## config.mk

```make
export PLATFORM = ihp-sg13g2
export DESIGN_NAME = mul_div_unit
export DESIGN_NICKNAME = d
export VERILOG_FILES = /design/src/rtl/mul_div_unit.sv
export SDC_FILE = /design/constraint.sdc
export NUM_CORES = 1
export LEC_CHECK = 0
export BUFFER_PORTS_ARGS = -buffer_cell sg13g2_buf_2
export CAP_MARGIN = 25
export CELL_PAD_IN_SITES_DETAIL_PLACEMENT = 0
export CELL_PAD_IN_SITES_GLOBAL_PLACEMENT = 1
export CORE_AREA = 20 20 278 281
export DETAILED_ROUTE_END_ITERATION = 12
export DIE_AREA = 0 0 298 301
export GPL_ROUTABILITY_DRIVEN = 0
export PLACE_DENSITY = 0.74
export SETUP_SLACK_MARGIN = 0.1
export SLEW_MARGIN = 10
export SYNTH_ARGS = -nofsm -noshare
export SYNTH_HDL_FRONTEND = slang
export SYNTH_SLANG_ARGS = --single-unit
```

## constraint.sdc

```tcl
create_clock -name clk_in -period 2.3 [get_ports clk_in]
set_input_delay 0.115 -clock clk_in [delete_from_list [all_inputs] [get_ports clk_in]]
set_output_delay 0.115 -clock clk_in [all_outputs]
set_load 0.005 [all_outputs]
```

## src/rtl/mul_div_unit.sv

```systemverilog
// mul_div_unit: iterative 32x32 multiply / 32/32 divide unit with HI/LO registers.
// MULTU/MULT use radix-2 shift-add, DIVU/DIV use restoring shift-subtract;
// each takes 32 iterations on one shared add/sub datapath, then a sign-fix cycle.
// Optional feature: define MDU_DIV0_TRAP_EN to make divide-by-zero finish at once
// with err_out set and HI/LO untouched; without it err_out is tied low and a zero
// divisor runs the normal path.
module mul_div_unit (
  input  logic        clk_in,
  input  logic        rst_n_in,
  input  logic        start_in,
  input  logic [1:0]  op_in,
  input  logic [31:0] A_in,
  input  logic [31:0] B_in,
  input  logic        hi_we_in,
  input  logic        lo_we_in,
  output logic        busy_out,
  output logic        done_out,
  output logic [31:0] HI_out,
  output logic [31:0] LO_out,
  output logic        err_out
);

  typedef enum logic [1:0] {
    IDLE = 2'd0,
    CALC = 2'd1,
    FIX  = 2'd2,
    DONE = 2'd3
  } state_t;

  state_t      state_r;
  logic [1:0]  op_r;
  logic [31:0] a_r;        // multiplier (low product half) or dividend/quotient
  logic [31:0] b_r;        // multiplicand or divisor magnitude
  logic [31:0] acc_r;      // high product half or partial remainder
  logic [4:0]  cnt_r;
  logic        sign_a_r;
  logic        sign_b_r;
  logic [31:0] hi_r;
  logic [31:0] lo_r;
  logic        done_r;

  logic [32:0] add_x_s;
  logic [32:0] add_y_s;
  logic [32:0] sum_s;
  logic [63:0] prod_fix_s;
  logic [31:0] quo_fix_s;
  logic [31:0] rem_fix_s;
  logic [31:0] fix_hi_s;
  logic [31:0] fix_lo_s;
  logic        trap_s;

  // Magnitude of a value when the operation is signed, raw value otherwise.
  function automatic logic [31:0] mag32(input logic [31:0] v, input logic is_signed);
    if (is_signed && v[31]) begin
      return 32'd0 - v;
    end else begin
      return v;
    end
  endfunction

  assign busy_out = (state_r != IDLE);
  assign done_out = done_r;
  assign HI_out   = hi_r;
  assign LO_out   = lo_r;

`ifdef MDU_DIV0_TRAP_EN
  logic err_r;
  assign err_out = err_r;
`else
  assign err_out = 1'b0;
`endif

  // Detect a divide-by-zero request that should short-circuit to DONE.
  always_comb begin
    trap_s = 1'b0;
`ifdef MDU_DIV0_TRAP_EN
    if (op_in[1] && (B_in == 32'd0)) begin
      trap_s = 1'b1;
    end else begin
      trap_s = 1'b0;
    end
`endif
  end

  // Shared add/sub: add multiplicand for multiply, trial-subtract divisor for divide.
  always_comb begin
    add_y_s = {1'b0, b_r};
    if (op_r[1]) begin
      add_x_s = {acc_r, a_r[31]};
      sum_s   = add_x_s - add_y_s;
    end else begin
      add_x_s = {1'b0, acc_r};
      sum_s   = add_x_s + add_y_s;
    end
  end

  // Sign correction of the raw unsigned result and HI/LO selection.
  always_comb begin
    prod_fix_s = {acc_r, a_r};
    quo_fix_s  = a_r;
    rem_fix_s  = acc_r;
    if (sign_a_r ^ sign_b_r) begin
      prod_fix_s = 64'd0 - {acc_r, a_r};
      quo_fix_s  = 32'd0 - a_r;
    end else begin
      prod_fix_s = {acc_r, a_r};
      quo_fix_s  = a_r;
    end
    if (sign_a_r) begin
      rem_fix_s = 32'd0 - acc_r;
    end else begin
      rem_fix_s = acc_r;
    end
    if (op_r[1]) begin
      fix_hi_s = rem_fix_s;
      fix_lo_s = quo_fix_s;
    end else begin
      fix_hi_s = prod_fix_s[63:32];
      fix_lo_s = prod_fix_s[31:0];
    end
  end

  // Control FSM, iteration datapath and HI/LO registers.
  always_ff @(posedge clk_in or negedge rst_n_in) begin
    if (!rst_n_in) begin
      state_r  <= IDLE;
      op_r     <= 2'd0;
      a_r      <= 32'd0;
      b_r      <= 32'd0;
      acc_r    <= 32'd0;
      cnt_r    <= 5'd0;
      sign_a_r <= 1'b0;
      sign_b_r <= 1'b0;
      hi_r     <= 32'd0;
      lo_r     <= 32'd0;
      done_r   <= 1'b0;
`ifdef MDU_DIV0_TRAP_EN
      err_r    <= 1'b0;
`endif
    end else begin
      case (state_r)
        IDLE: begin
          done_r <= 1'b0;
          if (hi_we_in) begin
            hi_r <= A_in;
          end
          if (lo_we_in) begin
            lo_r <= A_in;
          end
          if (start_in) begin
            op_r     <= op_in;
            a_r      <= mag32(A_in, op_in[0]);
            b_r      <= mag32(B_in, op_in[0]);
            sign_a_r <= op_in[0] & A_in[31];
            sign_b_r <= op_in[0] & B_in[31];
            acc_r    <= 32'd0;
            cnt_r    <= 5'd0;
            if (trap_s) begin
              state_r <= DONE;
              done_r  <= 1'b1;
`ifdef MDU_DIV0_TRAP_EN
              err_r   <= 1'b1;
`endif
            end else begin
              state_r <= CALC;
            end
          end
        end
        CALC: begin
          if (op_r[1]) begin
            // Restoring divide: keep the difference only when no borrow.
            if (sum_s[32]) begin
              acc_r <= add_x_s[31:0];
              a_r   <= {a_r[30:0], 1'b0};
            end else begin
              acc_r <= sum_s[31:0];
              a_r   <= {a_r[30:0], 1'b1};
            end
          end else begin
            // Shift-add multiply: the 65-bit {carry, acc, a} shifts right once.
            if (a_r[0]) begin
              acc_r <= sum_s[32:1];
              a_r   <= {sum_s[0], a_r[31:1]};
            end else begin
              acc_r <= {1'b0, acc_r[31:1]};
              a_r   <= {acc_r[0], a_r[31:1]};
            end
          end
          if (cnt_r == 5'd31) begin
            state_r <= FIX;
          end else begin
            cnt_r <= cnt_r + 5'd1;
          end
        end
        FIX: begin
          hi_r    <= fix_hi_s;
          lo_r    <= fix_lo_s;
          done_r  <= 1'b1;
          state_r <= DONE;
        end
        DONE: begin
          done_r  <= 1'b0;
`ifdef MDU_DIV0_TRAP_EN
          err_r   <= 1'b0;
`endif
          state_r <= IDLE;
        end
        default: begin
          done_r  <= 1'b0;
          state_r <= IDLE;
        end
      endcase
    end
  end

endmodule

```

==> flow_summary.ini <==
[status]
status = finished with violations
violations = max-fanout violations, negative setup slack

[timing]
setup_tns_ns = -8.76
setup_ws_ns = -0.406
layout_min_cycle_time_ns = 2.71
whs_ns = 0.00742
worstMarginPinSlew_ns = 0.525
clock_skew_ns = 0.0234
fmax_mhz = 370
drv_fanout = 1
period_share = 1.18
maxSlewHeadroom = 0.790
finalHoldViolCount = 0
drv_slew = 0
rsz0062_at_grt = true
finalSetupViolations = 59

[logic_synthesis]
avgSynthCellArea_sq_um = 12.6
synth_most_common_cell = o21ai_1
ys_top_cells_by_area = dfrbpq_1, o21ai_1, xnor2_1
synth_flop_cell = dfrbpq_1
synth_cell_types = 37
synth_top_area_share = 0.302
yosysTopAreaCell = dfrbpq_1
syn_inst = 2195
yosysSeqAreaShare = 0.302
synth_common_cells = o21ai_1, nand2_1, buf_1
syn_nets = 2266
netlist_area_sq_um = 27700
synth_seq_cells = 171
yosysWarnings = 1

[final_layout]
seqCellArea_sq_um = 8400
syn_to_final_growth_pct = 24.3
design_area_sq_um = 34500
fillers = 3924
num_antenna_cells = 0
fin_nets = 2849
multi_input_area_sq_um = 16800
drive_gt1_frac = 0.143

[power]
pwr_density_cell_nw_per_um2 = 705
p_sw_frac = 0.402
intPower_mw = 14.5
seqPwrFrac = 0.286
combPwrFrac = 0.583
switchingPower_mw = 9.77
ir_drop_mv = 14.0
clkPwrFrac = 0.131
p_leak_nw = 2190

[floorplanning]
fp-row-count = 68
start_util = 0.418
fp.dieArea_sq_um = 89700
ios = 138
taps = 0
die_w_um = 298
core_area_sq_um = 66300
die_h_um = 301

[route]
dr.pass1.iters = 4
drcViolationCount = 0
initialDrtViolationCount = 1243
vias_per_cell = 6.31
routed_wl_um = 79500
vias = 17600
wl_per_cell_um = 28.5
ant_nets = 0

[clock_network]
htreeDepth = 5
clk_latency_ns = 0.39
cts_sinks = 171
numCtsBuffers = 49
cts_buffer_depth = 3
cts-root-buf = buf_8
clk_pin_slew_ns = 0.03
cts_tree = done

[placement]
place_area_sq_um = 29900
portBuffers = 136
hpwl_um = 61800

[setup_path]
required_ns = 2.56
slowest_stage = a221oi_1
critical_path_arrival_ns = 2.96
path_buf_inv = 17
cp_max_fo = 4
cp-end-kind = register
crit_start = acc_r[0]
critPathLaunchType = register
critPathKind = reg2reg
crit_top_cell = buf_1
cpPeakStageDelay_ns = 0.26
crit_family = buffers and inverters
timing.rr.start = acc_r[0]

[flow_run]
cap_violations = 0

[global_route]
antenna_found_initial = 0
grt_pass1_wl_um = 117000
grt_max_degree = 17
grt_pass1_vias = 16700
gr-total-overflow = 0
gr-usage-all-layers = 0.112

[min_path]
hp-class = in2reg
worstHoldStart = B_in[8]
==> power groups by stage <==
| stage | clock network, mW | logic [mW] | registers, mW |
|---|---|---|---|
| global placement | 0 | 11.9 | 6.93 |
| detailed placement | 0 | 12.1 | 6.96 |
| floorplan | 0 | 9.16 | 6.32 |
| finish | 3.18 | 14.2 | 6.95 |
| CTS | 3.19 | 13.2 | 6.95 |
| global route | 3.33 | 15.5 | 7.09 |
==> metrics by stage <==
stage / util / worst slack [ns] / cells / total power [mW]
floorplan: - / 0.0488 / 2195 / 15.5
global placement: 0.451 / -0.0969 / 2488 / 18.8
detailed placement: 0.451 / -0.161 / 2488 / 19.1
CTS: 0.507 / -0.0528 / 2726 / 23.4
global route: 0.520 / -0.495 / 2787 / 25.9
finish: 0.520 / -0.406 / 2787 / 24.3
==> cell type report <==
type	instances	area share
Inverter	83	0.0133
Multi-Input combinational cell	1643	0.487
Sequential cell	171	0.244
Timing Repair Buffer	829	0.210
Tie cell	1	0.000211
Clock inverter	11	0.00174
Clock buffer	49	0.0437
==> path summary, 6_finish.rpt <==
kind	end	slack, ns	depth (start not counted)
worst max-delay path	acc_r[2]	-0.41	28
worst min-delay path	b_r[8]	0.007	4
worst max register to register	acc_r[2]	-0.41	28
worst min register to register	LO_out[14]	0.28	2
max in group asynchronous	LO_out[12]	1.44	4
min in group asynchronous	b_r[26]	0.23	2
==> worst reg2reg max path: cells and delay by family, from the launching register on <==
family          cells  stage delay (ns)
xor+xnor            2             0.23
simple gates        5             0.40
flops               1             0.20
buf+inv            17             1.25
compound gates      4             0.50
==> logic make-up after synthesis <==
family | after synthesis | share of synthesized area
buf+inv | 380 | 0.108
xor+xnor | 222 | 0.116
simple gates | 832 | 0.262
compound gates | 578 | 0.205
mux | 11 | 0.00720
other cells | 1 | 0.000262
flops | 171 | 0.302
==> state kept, by name, indices dropped and copies added (netlist names) <==
name / count
a_r: 32
sign_b_r: 1
done_out: 1
sign_a_r: 1
state_r: 2
HI_out: 32
acc_r: 32
op_r: 1
b_r: 32
cnt_r: 5
LO_out: 32
==> layer usage <==
metal | part of all wire | track usage | routed length, um | up-vias
Metal1 | - | - | - | 8650
Metal2 | 0.51 | 0.284 | 40800 | 8218
Metal3 | 0.43 | 0.172 | 33900 | 707
Metal4 | 0.059 | 0.00473 | 4710 | 10
Metal5 | 0.00034 | 0 | 27 | -
==> placed cells by master (no fill, tap or decap), types with 5 or more instances in the layout <==
cell type and count:
nand4_1 25, nand2b_1 88, nor3_1 44, buf_1 553, a221oi_1 34, buf_16 19
nor2_2 23, xor2_1 64, or2_1 17, nor3_2 14, a22oi_1 93, mux2_1 11
nor2b_2 5, a21o_1 19, and3_1 12, o21ai_1 304, nand3_1 38, a21oi_2 22
nor2b_1 37, inv_1 91, dfrbpq_1 156, and4_1 7, nor4_2 18, and2_1 32
nand2_1 243, nand3b_1 10, nor2_1 158, or3_1 14, nor4_1 15, dlygate4sd3_1 46
a21oi_1 106, buf_2 205, dfrbpq_2 15, or4_1 11, xnor2_1 158, nand2_2 14
buf_8 51
==> what timing repair did <==
action	CTS	global route
hold buffers	47	0
gates resized for setup	71	94
pin swaps	80	82
endpoints found under the hold margin	55	0
setup buffers	131	61
gates cloned	0	0
endpoints found under the setup margin	49	79
Power figures use the tool's default switching activity.
